$ cat src/rtl/game_pkg.sv
// game_pkg: shared state encoding, world status codes and fade mask constants for the game-flow controller
package game_pkg;
  typedef enum logic [2:0] {
    TITLE,
    FADE_IN,
    PLAY,
    FADE_OUT,
    HOLD,
    GAMEOVER,
    WIN
  } state_t;
  localparam logic [1:0] OVER_NONE = 2'b00;
  localparam logic [1:0] OVER_DIED = 2'b01;
  localparam logic [1:0] OVER_CLEAR = 2'b10;
  localparam logic [11:0] MASK_FULL = 12'hFFF;
  localparam logic [11:0] MASK_BLACK = 12'h000;
endpackage

$ cat src/rtl/game_flow_ctrl_frame_timer.sv
// frame_timer: loadable down-counter stepped by frame ticks; done flags the tick that brings it to zero
module frame_timer #(
  parameter int W = 10
) (
  input  logic         clk,
  input  logic         rstn,
  input  logic         tick,
  input  logic         load,
  input  logic [W-1:0] load_val,
  output logic         done
);
  logic [W-1:0] cnt;
  always_ff @(posedge clk) begin
    if (!rstn) cnt <= '0;
    else if (load) cnt <= load_val;
    else if (tick && cnt != '0) cnt <= cnt - 1'b1;
  end
  assign done = tick && cnt == W'(1);
endmodule

$ cat src/rtl/game_flow_ctrl.sv
// game_flow_ctrl: title/fade/play/hold/game-over/win sequencer driving World reset+run, stage, lives and RGB fade mask (GAMECTRL_FADE_EN enables fades)
module game_flow_ctrl
  import game_pkg::*;
#(
  parameter int STAGES = 2,
  parameter int LIVES = 3,
  parameter int HOLD_FRAMES = 60,
  localparam int SW = (STAGES > 1) ? $clog2(STAGES) : 1,
  localparam int LW = $clog2(LIVES + 1)
) (
  input  logic          clk,
  input  logic          rstn,
  input  logic          frame_tick,
  input  logic          start,
  input  logic [1:0]    over,
  output logic          world_rstn,
  output logic          run,
  output logic [SW-1:0] stage,
  output logic [LW-1:0] lives,
  output logic [11:0]   mask,
  output logic [2:0]    state
);
`ifdef GAMECTRL_FADE_EN
  localparam logic [3:0] LVL_START = 4'h0;
`else
  localparam logic [3:0] LVL_START = 4'hF;
`endif
  state_t st, st_n;
  logic [SW-1:0] stage_n;
  logic [LW-1:0] lives_n;
  logic [3:0] lvl, lvl_n;
  logic cause, cause_n, load, done;
  frame_timer #(.W(10)) u_timer (
    .clk(clk),
    .rstn(rstn),
    .tick(frame_tick && st == HOLD),
    .load(load),
    .load_val(10'(HOLD_FRAMES)),
    .done(done)
  );
  always_ff @(posedge clk) begin
    if (!rstn) begin
      st <= TITLE;
      stage <= '0;
      lives <= LW'(LIVES);
      lvl <= 4'hF;
      cause <= 1'b0;
      world_rstn <= 1'b0;
      run <= 1'b0;
    end else begin
      st <= st_n;
      stage <= stage_n;
      lives <= lives_n;
      lvl <= lvl_n;
      cause <= cause_n;
      world_rstn <= !(st_n inside {TITLE, HOLD, GAMEOVER, WIN});
      run <= st_n == PLAY;
    end
  end
  // cause: 1 = stage cleared, 0 = died
  always_comb begin
    st_n = st;
    stage_n = stage;
    lives_n = lives;
    lvl_n = lvl;
    cause_n = cause;
    load = 1'b0;
    case (st)
      TITLE: if (start) begin
        st_n = FADE_IN;
        lvl_n = LVL_START;
      end
`ifdef GAMECTRL_FADE_EN
      FADE_IN: if (frame_tick) begin
        lvl_n = lvl + 1'b1;
        st_n = (lvl == 4'hE) ? PLAY : FADE_IN;
      end
      FADE_OUT: if (frame_tick) begin
        lvl_n = lvl - 1'b1;
        load = lvl == 4'h1;
        st_n = load ? HOLD : FADE_OUT;
      end
`else
      FADE_IN: st_n = PLAY;
      FADE_OUT: begin
        st_n = HOLD;
        load = 1'b1;
      end
`endif
      // death checked first so 11 counts as died
      PLAY: if (over[0]) begin
        lives_n = lives - 1'b1;
        cause_n = 1'b0;
        st_n = FADE_OUT;
      end else if (over == OVER_CLEAR) begin
        cause_n = 1'b1;
        st_n = FADE_OUT;
      end
      HOLD: if (done) begin
        if (cause && stage == SW'(STAGES - 1)) begin
          st_n = WIN;
          lvl_n = 4'hF;
        end else if (!cause && lives == '0) begin
          st_n = GAMEOVER;
          lvl_n = 4'hF;
        end else begin
          st_n = FADE_IN;
          stage_n = cause ? stage + 1'b1 : stage;
        end
      end
      GAMEOVER, WIN: if (start) begin
        st_n = FADE_IN;
        stage_n = '0;
        lives_n = LW'(LIVES);
        lvl_n = LVL_START;
      end
      default: st_n = TITLE;
    endcase
  end
  assign mask = {lvl, lvl, lvl};
  assign state = st;
endmodule

$ cat config.mk
export PLATFORM = ihp-sg13g2
export DESIGN_NAME = game_flow_ctrl
export DESIGN_NICKNAME = d
export VERILOG_FILES = /design/src/rtl/game_pkg.sv /design/src/rtl/game_flow_ctrl_frame_timer.sv /design/src/rtl/game_flow_ctrl.sv
export SDC_FILE = /design/constraint.sdc
export NUM_CORES = 1
export LEC_CHECK = 0
export BUFFER_PORTS_ARGS = -buffer_cell sg13g2_buf_4
export CORE_MARGIN = 20
export CORE_UTILIZATION = 38
export DETAILED_ROUTE_END_ITERATION = 6
export PLACE_DENSITY_LB_ADDON = 0.15
export SKIP_CTS_REPAIR_TIMING = 1
export SYNTH_ARGS = -nofsm -noshare
export SYNTH_HDL_FRONTEND = slang
export SYNTH_SLANG_ARGS = --single-unit
$ cat constraint.sdc
create_clock -name clk -period 1.01 [get_ports clk]
set_input_delay 0.0505 -clock clk [delete_from_list [all_inputs] [get_ports clk]]
set_output_delay 0.0505 -clock clk [all_outputs]
set_load 0.05 [all_outputs]
==> impl_results.md, run 1 <==
* R2R cell count at 6
* Most frequent cells in the layout: tiehi (31), buf_1 (27), buf_4 (19)
* Power share of the clock group at 20.7%
* Worst setup EP type: flip-flop
* Crit path max-delay family: simple AND/OR/NAND/NOR gates
* Switch Pwr at 0.410 mW
* WS Path Type: reg -> reg
* Register area share after synthesis at between 40% and 50%
* Crit path max-delay cell type: dfrbpq_2
* Drt total wl at ~3900 um
* Reg2reg end: u_timer.cnt[4]$_SDFFE_PN0P_
* Worst Setup SP: u_timer.cnt[3]$_SDFFE_PN0P_
* Row count at 18
* Reg-to-reg setup timing slack at -0.03 ns
* Antenna violations before repair at 0
* # Taps at 0
* GRT Total Usage at around 4.6%
* DR WL/cell at 18.5 um
* Fin util at between 50 and 60%
* Total core area at approximately 4900 um^2
* Run status: complete, but fails checks
* Post-route ant nets at 0
* Worst Hold Class: in -> reg
* Final-layout fill cell count at just under 300
* Final HPWL from detailed placement at 3090 um
* Setup Skew at between 0.006 and 0.007 ns
* Mux share of post-synthesis cell area at 0.895%
* Syn Inst Count at 139
* Vias/cell at between 5 and 6
* Comb pwr share at between 10% and 20%
* DR iter-0 viols at 62
* WHS at around 0.024 ns
* Die ar. at between 10000 and 15000 um^2
* Nets at between 200 and 250
* Cell variety after synth at 25
* Number of global-route vias before repair at between 1000 and 1500
* Compound-cell area share of the yosys netlist at a little over a tenth
* Unrepaired setup endpoints after global routing: yes
* Yosys reg bits at 19
* Synthesized area at 2030 um^2
* Peak supply drop at 0.00456 V
* Number of port buffers at 13
* Reg power frac at between 50% and 60%
* Largest fanout on the critical path at 6
* Period minus WS final at roughly 1.0 ns
* Worst slew pin tran at roughly 0.21 ns
* FMAX at 0.961 GHz
* Largest family of logic cells by synthesized area: simple AND/OR/NAND/NOR gates
* CTS tree: built
* Vias at between 1000 and 1500
* Die Y at 113 um
* Synth warnings at 1
* Fin crit share at 103%
* Internal power at around 1.4 mW
* Layout cell share with drive strength beyond 1 at between 20% and 30%
* Clk slew on worst S/H paths at 0.04 ns
* Initial core utilization at approximately two fifths
* Skew-Pair Late Insertion Delay at roughly 0.19 ns
* Die W at ~110 um
* FF+latch area at ~940 um^2
* Critical Path RT at ~1.1 ns
* XOR/XNOR Fraction of Synth Area at roughly 2.1%
* Failing checks: negative setup slack
* CP Launch Type: flip-flop
* Crit path arrival time at ~1.1 ns
* Hold Violations, Final at 0
* Largest net degree at the start of global routing at 9
* Power, Total at ~1.8 mW
* Max-fanout violation count at 0
* H-tree depth at 2
* Io pins at 26
* Max-cap violation count at 0
* Commonest non-fill, non-tap cell in the layout: tiehi
* CTS Buf Count at 5
* Slack of the critical path at -0.0307 ns
* Relative slew margins at 91.6%
* Simple logic cell fraction of the synthesized area at ~32%
* Final slew viol count at 0
* Final number of setup-violating endpoints at 8
* Area growth from synthesis to layout at 36.1%
* Drt drc at 0
* Sink Count at 19
* Diodes inserted at 0
* Root Driver: buf_4
* Mean cell area of the mapped netlist at around 15 um^2
* Static leakage at about 150 nW
* GPL Wtd Cong at between 0.5 and 0.6
* Pre-Repair DR Iteration Count at 4
* Sw Ratio at between 20% and 30%
* Crit path to: u_timer.cnt[4]$_SDFFE_PN0P_
* Clock buffer depth at 2
* Multi-input gate area at roughly 990 um^2
* Hold Path Cell Cnt at 2
* CP peak stage delay at around 0.20 ns
* First-pass GRT wire length at about 6400 um
* Worst R2R Start: u_timer.cnt[3]$_SDFFE_PN0P_
* CP Buf/Inv Count at 1
* Crit-path cells: or3_1, nor4_2, buf_2, nor3_1, xnor2_1, a21oi_1
* GR Overflow Total at 0
* PwrDens at approximately 660 nW/um^2
* Critical path depth in cells at 6
[metrics by stage]
step                std cells  cell area, um^2  worst slack (ns)  TNS [ns]
floorplan                 169             2260           -0.0736    -0.290
global placement          196             2560           -0.0427    -0.207
detailed placement        196             2560           -0.0898    -0.470
CTS                       204             2650            -0.118    -0.720
global route              209             2760            -0.111     -1.06
finish                    209             2760           -0.0307    -0.104
[cell usage after synthesis, drive strengths merged]
master	number	area, um^2
a21o	1	12.7
a21oi	11	99.8
a221oi	1	14.5
a22oi	1	10.8
and2	5	45.4
buf	15	112
dfrbpq	19	931
inv	7	38.1
mux2	1	18.1
nand2	7	50.8
nand2b	8	72.6
nand3	9	81.6
nand4	6	65.3
nor2	10	76.2
nor2b	5	45.4
nor3	10	90.7
nor4	5	76.2
o21ai	9	81.6
or2	3	27.2
or3	2	25.4
tiehi	1	7.26
xnor2	3	43.5
[flip-flops by register name (all words and copies together), names as in the netlist]
name,cells
u_timer.cnt,10
cause,1
world_rstn,1
lives,2
run,1
stage,1
state,3
[how the worst min path moves through the flow]
| stage | endpoint | start |
|---|---|---|
| global route | lives[0]$_SDFFE_PN1P_ | rstn |
| floorplan | lives[0]$_SDFFE_PN1P_ | rstn |
| detailed placement | lives[0]$_SDFFE_PN1P_ | rstn |
| global placement | lives[0]$_SDFFE_PN1P_ | rstn |
| finish | lives[0]$_SDFFE_PN1P_ | rstn |
| CTS | lives[0]$_SDFFE_PN1P_ | rstn |
[per-layer routing]
metal,GRT usage [%],share of wire [%],wire length [um],vias to the layer above
Metal1,-,-,-,596
Metal2,11.7,53,2070,453
Metal3,7.39,44,1710,16
Metal4,0,2.5,97,0
Metal5,0,0,0,-
[power by group through the flow]
stage	Combinational, mW	Sequential [mW]	Clock (mW)
floorplan	0.175	1.14	0
global placement	0.325	1.09	0
detailed placement	0.326	1.09	0
CTS	0.327	1.08	0.389
global route	0.387	1.09	0.424
finish	0.354	1.08	0.375
[cell families after synthesis]
group	Yosys count
buf+inv	22
compound gates	23
flops	19
mux	1
simple gates	70
other cells	1
xor+xnor	3
[cell type report]
type	instances	area share, %
clock inverter	1	0.197
clock buffer	7	3.16
timing repair buffer	47	17.1
inverter	7	1.38
sequential	19	34.1
tie	31	8.16
multi-input combinational	97	35.9
No activity file was read; power rests on OpenSTA's default activity.
==> run 2: changes to the inputs <==
clock period = 0.91 ns   (was 1.01 ns; I/O delays follow)
==> impl_results.md, run 2 (synthesis gave the netlist of run 1 again) <==
* Root Driver: buf_4
* Reg2reg end: state[0]$_SDFF_PN0_
* CTS Buf Count at 5 (unchanged)
* Max FFs per register at 10 (unchanged)
* Critical Path RT at 0.98 ns (-0.09 ns)
* Diodes inserted at 0 (unchanged)
* Io pins at 26 (unchanged)
* Vias/cell at 4.93 (-3.2%)
* Sink Count at 19 (unchanged)
* Total core area at 4930 um^2 (unchanged)
* Die ar. at 12800 um^2 (unchanged)
* Clock buffer depth at 2 (unchanged)
* Worst Hold Class: in -> reg
* Max-cap violation count at 0 (unchanged)
* H-tree depth at 2 (unchanged)
* Skew-Pair Late Insertion Delay at 0.19 ns (about the same)
* Metal2 Wirelength at 2680 um (+30%)
* Vias at 1174 (+10%)
* Fin crit share at 124% (+21 points)
* Failing checks: negative setup slack
* Layout cell share with drive strength beyond 1 at 25.6% (+5.1 points)
* Hold Violations, Final at 0 (unchanged)
* CTS tree: built
* Clk slew on worst S/H paths at 0.04 ns (about the same)
* Power, Total at 2.09 mW (+15%)
* Most frequent cells in the layout: buf_1 (51), tiehi (31), buf_4 (18)
* Static leakage at 130 nW (-11%)
* Drt total wl at 4710 um (+22%)
* Setup Skew at 0.00652 ns (-0.000238 ns)
* Unrepaired setup endpoints after global routing: yes
* Largest Register: u_timer.cnt
* WS Path Type: reg -> reg
* Final slew viol count at 0 (unchanged)
* Die W at 113 um (unchanged)
* Worst R2R Start: u_timer.cnt[3]$_SDFFE_PN0P_
* CP Launch Type: flip-flop
* Fin util at 61.8% (+5.9 points)
* Pre-Repair DR Iteration Count at 4 (unchanged)
* Area growth from synthesis to layout at 50.4%
* DR iter-0 viols at 72 (+16%)
* Largest net degree at the start of global routing at 9 (unchanged)
* DR WL/cell at 19.8 um (+6.7%)
* Final TNS setup at -2.19 ns (-2.09 ns)
* PwrDens at 686 nW/um^2 (+4.5%)
* Post-route ant nets at 0 (unchanged)
* Period minus WS final at 1.12 ns (+0.0839 ns)
* Final HPWL from detailed placement at 3570 um (+15%)
* Worst slew pin tran at 0.190 ns (-0.0194 ns)
* Number of global-route vias before repair at 1192 (+6.8%)
* Max-fanout violation count at 0 (unchanged)
* # Taps at 0 (unchanged)
* R2R cell count at 6 (unchanged)
* GPL Wtd Cong at 0.522 (-0.63%)
* Peak supply drop at 0.00498 V (+9.0%)
* Run status: complete, but fails checks
* Nets at 243 (+14%)
* Die Y at 113 um (unchanged)
* Commonest non-fill, non-tap cell in the layout: buf_1
* Reg-to-reg setup timing slack at -0.21 ns (-0.18 ns)
* Placed cell areas at 2710 um^2 (+5.9%)
* Largest fanout on the critical path at 3 (-3)
* Hold Path Cell Cnt at 2 (unchanged)
* FMAX at 0.889 GHz (-7.5%)
* GRT Total Usage at 5.12% (+0.49 points)
* Final Instance Count excl. Fillers at 238 (+14%)
* Slack of the critical path at -0.215 ns (-0.184 ns)
* Crit path arrival time at 1.20 ns (+0.10 ns)
* Placed cell count at 215 (+9.7%)
* Relative slew margins at 92.4% (+0.77 points)
* Row count at 18 (unchanged)
* Final Instance Area at 3050 um^2 (+11%)
* Drt drc at 0 (unchanged)
* Antenna violations before repair at 0 (unchanged)
* Hold Crit Start: rstn
* Initial core utilization at 41.1% (unchanged)
* Final number of setup-violating endpoints at 19 (+11)
* First-pass GRT wire length at 6980 um (+9.5%)
* Number of port buffers at 13 (unchanged)
* Metal4 routed WL at 112 um (+15%)
* GR Overflow Total at 0 (unchanged)
* Metal3 routed WL at 1910 um (+12%)
* Hold path endpoint: lives[0]$_SDFFE_PN1P_
* Worst setup EP type: flip-flop
## run 2: cell count changes in the layout (fill, tap and decap cells not counted), moves of 2 or more
cell / change
a21oi_1: -3
buf_2: +5
buf_1: +24
dfrbpq_1: -2
nor2b_1: -3
nor3_1: -5
nor3_2: +5
nor2b_2: +3
dfrbpq_2: +2
a21oi_2: +3
## run 2: per-stage QoR
step	hold WS (ns)	worst slack (ns)
after floorplan	0.119	-0.172
after global placement	0.218	-0.125
after detailed placement	0.222	-0.220
after CTS	0.0242	-0.239
after global routing	0.0241	-0.306
final	0.0387	-0.215
## run 2: where the power goes
group	internal [mW]	total, mW	switching, mW
clock	0.230	0.430	0.200
combinational	0.184	0.459	0.274
sequential	1.18	1.20	0.0243
total	1.59	2.09	0.498
## run 2: worst max-delay path, cell delays in order, from the launching register on
cell and delay, ns:
dfrbpq_2 0.20, nor4_2 0.19, nand4_1 0.22, buf_2 0.13
buf_1 0.07, o21ai_1 0.11, and2_1 0.11
## run 2: area by class of cell
class	instances	area [um^2]
tie	31	225
timing repair buffer	76	700
sequential	19	945
clock inverter	1	5.44
multi-input combinational	97	1050
clock buffer	7	87.1
fill	290	1880
inverter	7	38.1
## run 2: worst max-delay path by stage
stage	endpoint	from	slack, ns
final	state[0]$_SDFF_PN0_	u_timer.cnt[3]$_SDFFE_PN0P_	-0.21
after global routing	world_rstn$_SDFF_PN0_	u_timer.cnt[3]$_SDFFE_PN0P_	-0.31
after CTS	u_timer.cnt[5]$_SDFFE_PN0P_	u_timer.cnt[2]$_SDFFE_PN0P_	-0.24
after detailed placement	u_timer.cnt[5]$_SDFFE_PN0P_	u_timer.cnt[2]$_SDFFE_PN0P_	-0.22
after global placement	u_timer.cnt[4]$_SDFFE_PN0P_	u_timer.cnt[2]$_SDFFE_PN0P_	-0.12
after floorplan	u_timer.cnt[5]$_SDFFE_PN0P_	state[0]$_SDFF_PN0_	-0.17
## run 2: routing by layer
layer   GRT usage [%]  share of wire, %  up-vias
Metal1              -                 -      649
Metal2           13.2                57      493
Metal3           7.99                41       30
Metal4              0               2.4        2
Metal5              0             0.021        -
==> run 3: changes to the inputs <==
ABC_AREA = 1   (was default)
SYNTH_HIERARCHICAL = 1   (was default)
==> impl_results.md, run 3 <==
* Max-cap violation count at 0 (unchanged)
* Commonest non-fill, non-tap cell in the layout: buf_1
* Most common cell in the netlist: nand2_1
* FMAX at 0.796 GHz (-10%)
* WHS at 0.0359 ns (-0.00279 ns)
* Pre-Repair DR Iteration Count at 4 (unchanged)
* Worst slew pin tran at 0.184 ns (-0.00594 ns)
* Synthesized area at 2300 um^2 (+14%)
* Period minus WS final at 1.26 ns (+0.131 ns)
* Relative slew margins at 92.6% (+0.24 points)
* Synth area leader: dfrbpq_1
* Worst Setup SP: state[2]$_SDFF_PN0_
* Run status: complete, but fails checks
* Vias/cell at 4.49 (-8.9%)
* Final slew viol count at 0 (unchanged)
* Hold Crit Start: over[0]
* CTS Buf Count at 5 (unchanged)
* CP Launch Type: flip-flop
* Synth top area share at 40.4% (-5.5 points)
* GPL Wtd Cong at 0.494 (-5.3%)
* # Taps at 0 (unchanged)
* Die Y at 118 um (+4.3%)
* Layout cell share with drive strength beyond 1 at 24.7% (-0.88 points)
* Area growth from synthesis to layout at 46.8%
* Crit path to: run$_SDFF_PN0_
* Root Driver: buf_4
* Row count at 19 (+1)
* WS Path Type: reg -> reg
* Fin crit share at 138% (+14 points)
* Reg-to-reg setup timing slack at -0.35 ns (-0.13 ns)
* Fin util at 60.9% (-0.91 points)
* Diodes inserted at 0 (unchanged)
* Clock buffer depth at 2 (unchanged)
* Yosys reg bits at 19 (unchanged)
* Drt drc at 0 (unchanged)
* Antenna violations before repair at 0 (unchanged)
* Sink Count at 19 (unchanged)
* R2R cell count at 11 (+5)
* Largest net degree at the start of global routing at 8 (-1)
* Reg2reg end: run$_SDFF_PN0_
* PwrDens at 783 nW/um^2 (+14%)
* Max-fanout violation count at 0 (unchanged)
* Mean cell area of the mapped netlist at 12.3 um^2 (-16%)
* Largest fanout on the critical path at 3 (unchanged)
* Nets at 300 (+23%)
* Number of global-route vias before repair at 1337 (+12%)
* Hold Violations, Final at 0 (unchanged)
* Skew-Pair Late Insertion Delay at 0.19 ns (about the same)
* Setup Skew at 0.0105 ns (+0.00402 ns)
* DR iter-0 viols at 28 (-61%)
* Top post-synthesis cells by area: dfrbpq_1 (40%), nand2_1 (11%), nor2_1 (7.9%)
* Peak supply drop at 0.00554 V (+11%)
* Max FFs per register at 10 (unchanged)
* Synth warnings at 4 (+3)
* Critical Path RT at 0.98 ns (about the same)
* DR WL/cell at 15.7 um (-20%)
* Largest Register: u_timer/cnt
* Post-route ant nets at 0 (unchanged)
* Final-layout fill cell count at 340 (+17%)
* CTS tree: built
* Final number of setup-violating endpoints at 18 (-1)
* Static leakage at 146 nW (+12%)
* Cell variety after synth at 26 (+4.0%)
* Final HPWL from detailed placement at 3540 um (-0.76%)
* Total core area at 5550 um^2 (+13%)
* Vias at 1325 (+13%)
* Failing checks: negative setup slack
* Crit path arrival time at 1.32 ns (+0.12 ns)
* Die W at 118 um (+4.3%)
* H-tree depth at 2 (unchanged)
* Slack of the critical path at -0.346 ns (-0.131 ns)
* Drt total wl at 4650 um (-1.3%)
* Clk slew on worst S/H paths at 0.04 ns (about the same)
* Worst Hold Class: in -> reg
* Number of port buffers at 13 (unchanged)
* Die ar. at 13900 um^2 (+8.7%)
* Worst setup EP type: flip-flop
* Most frequent cells in the layout: buf_1 (56), tiehi (35), nand2_1 (28)
* GRT Total Usage at 4.66% (-0.46 points)
* First-pass GRT wire length at 7200 um (+3.1%)
* GR Overflow Total at 0 (unchanged)
* Final TNS setup at -3.31 ns (-1.11 ns)
* Syn Inst Count at 187 (+35%)
* Io pins at 26 (unchanged)
* Primary FF master, synth: dfrbpq_1
* Register area share after synthesis at 40.4% (-5.5 points)
* Worst R2R Start: state[2]$_SDFF_PN0_
* Unrepaired setup endpoints after global routing: yes
* Top cells by count, synth: nand2_1 (35), nor2_1 (25), inv_1 (21)
* Initial core utilization at 41.5% (+0.39 points)
-- run 3: cell types whose count changed in the layout (fill, tap and decap cells not counted), moves of 6 or more --
| cell | previous run | this run |
|---|---|---|
| nor2_2 | 2 | 11 |
| nand2_1 | 6 | 28 |
| tielo | 0 | 6 |
| inv_1 | 8 | 21 |
| nor2_1 | 8 | 18 |
| buf_2 | 12 | 6 |
| nand2_2 | 1 | 12 |
-- run 3: worst max-delay path: stages (launching register included) --
cell and delay (ns):
dfrbpq_2 0.20, inv_4 0.03, nor3_2 0.09, and2_2 0.13, nand2_2 0.06, nor4_2 0.13, nand2_2 0.09, a21oi_2 0.08
nand3_1 0.13, nor2b_2 0.09, nand2_2 0.06, nor2_2 0.04
-- run 3: area by class of cell --
type,count,area (um^2),share of cell area [%]
clock buffer,7,87.1,2.58
tie,41,298,8.80
timing repair buffer,75,673,19.9
multi-input combinational,128,1230,36.4
clock inverter,1,5.44,0.161
inverter,24,145,4.29
sequential,19,942,27.9
-- run 3: power breakdown --
| part | total [mW] | internal [mW] | switching [mW] |
|---|---|---|---|
| clock network | 0.448 | 0.230 | 0.217 |
| logic | 0.909 | 0.377 | 0.532 |
| registers | 1.29 | 1.25 | 0.0367 |
-- run 3: kinds of logic after synthesis --
group,Yosys count,synth area share (%)
other,3,0.946
buffers and inverters,37,10.3
xor gates and xnor gates,3,1.89
DFF,19,40.4
AOI/OAI and AO/OA,26,10.6
and+or+nand+nor,99,35.9
-- run 3: worst min path at each step --
stage                              end  slack [ns]  cells after the start
CTS                 cause$_SDFFE_PN0P_        0.03                      2
global placement    cause$_SDFFE_PN0P_        0.23                      2
detailed placement  cause$_SDFFE_PN0P_        0.24                      2
finish              cause$_SDFFE_PN0P_        0.04                      2
global route        cause$_SDFFE_PN0P_        0.03                      2
floorplan           cause$_SDFFE_PN0P_        0.13                      1
-- run 3: per-stage QoR --
step	setup WS (ns)	instances	cell area [um^2]	power (mW)
5_1_grt	-0.426	295	3380	2.79
2_1_floorplan	-0.474	225	2620	1.85
3_3_place_gp	-0.282	272	3060	2.11
6_report	-0.346	295	3380	2.65
3_5_place_dp	-0.311	272	3060	2.11
4_1_cts	-0.339	280	3150	2.56
-- run 3: routing by layer --
layer   vias up  wire [um]  track usage [%]
Metal1      767          -                -
Metal2      545       2340             10.4
Metal3       13       2220             8.42
Metal4        0         77                0
Metal5        -          0                0
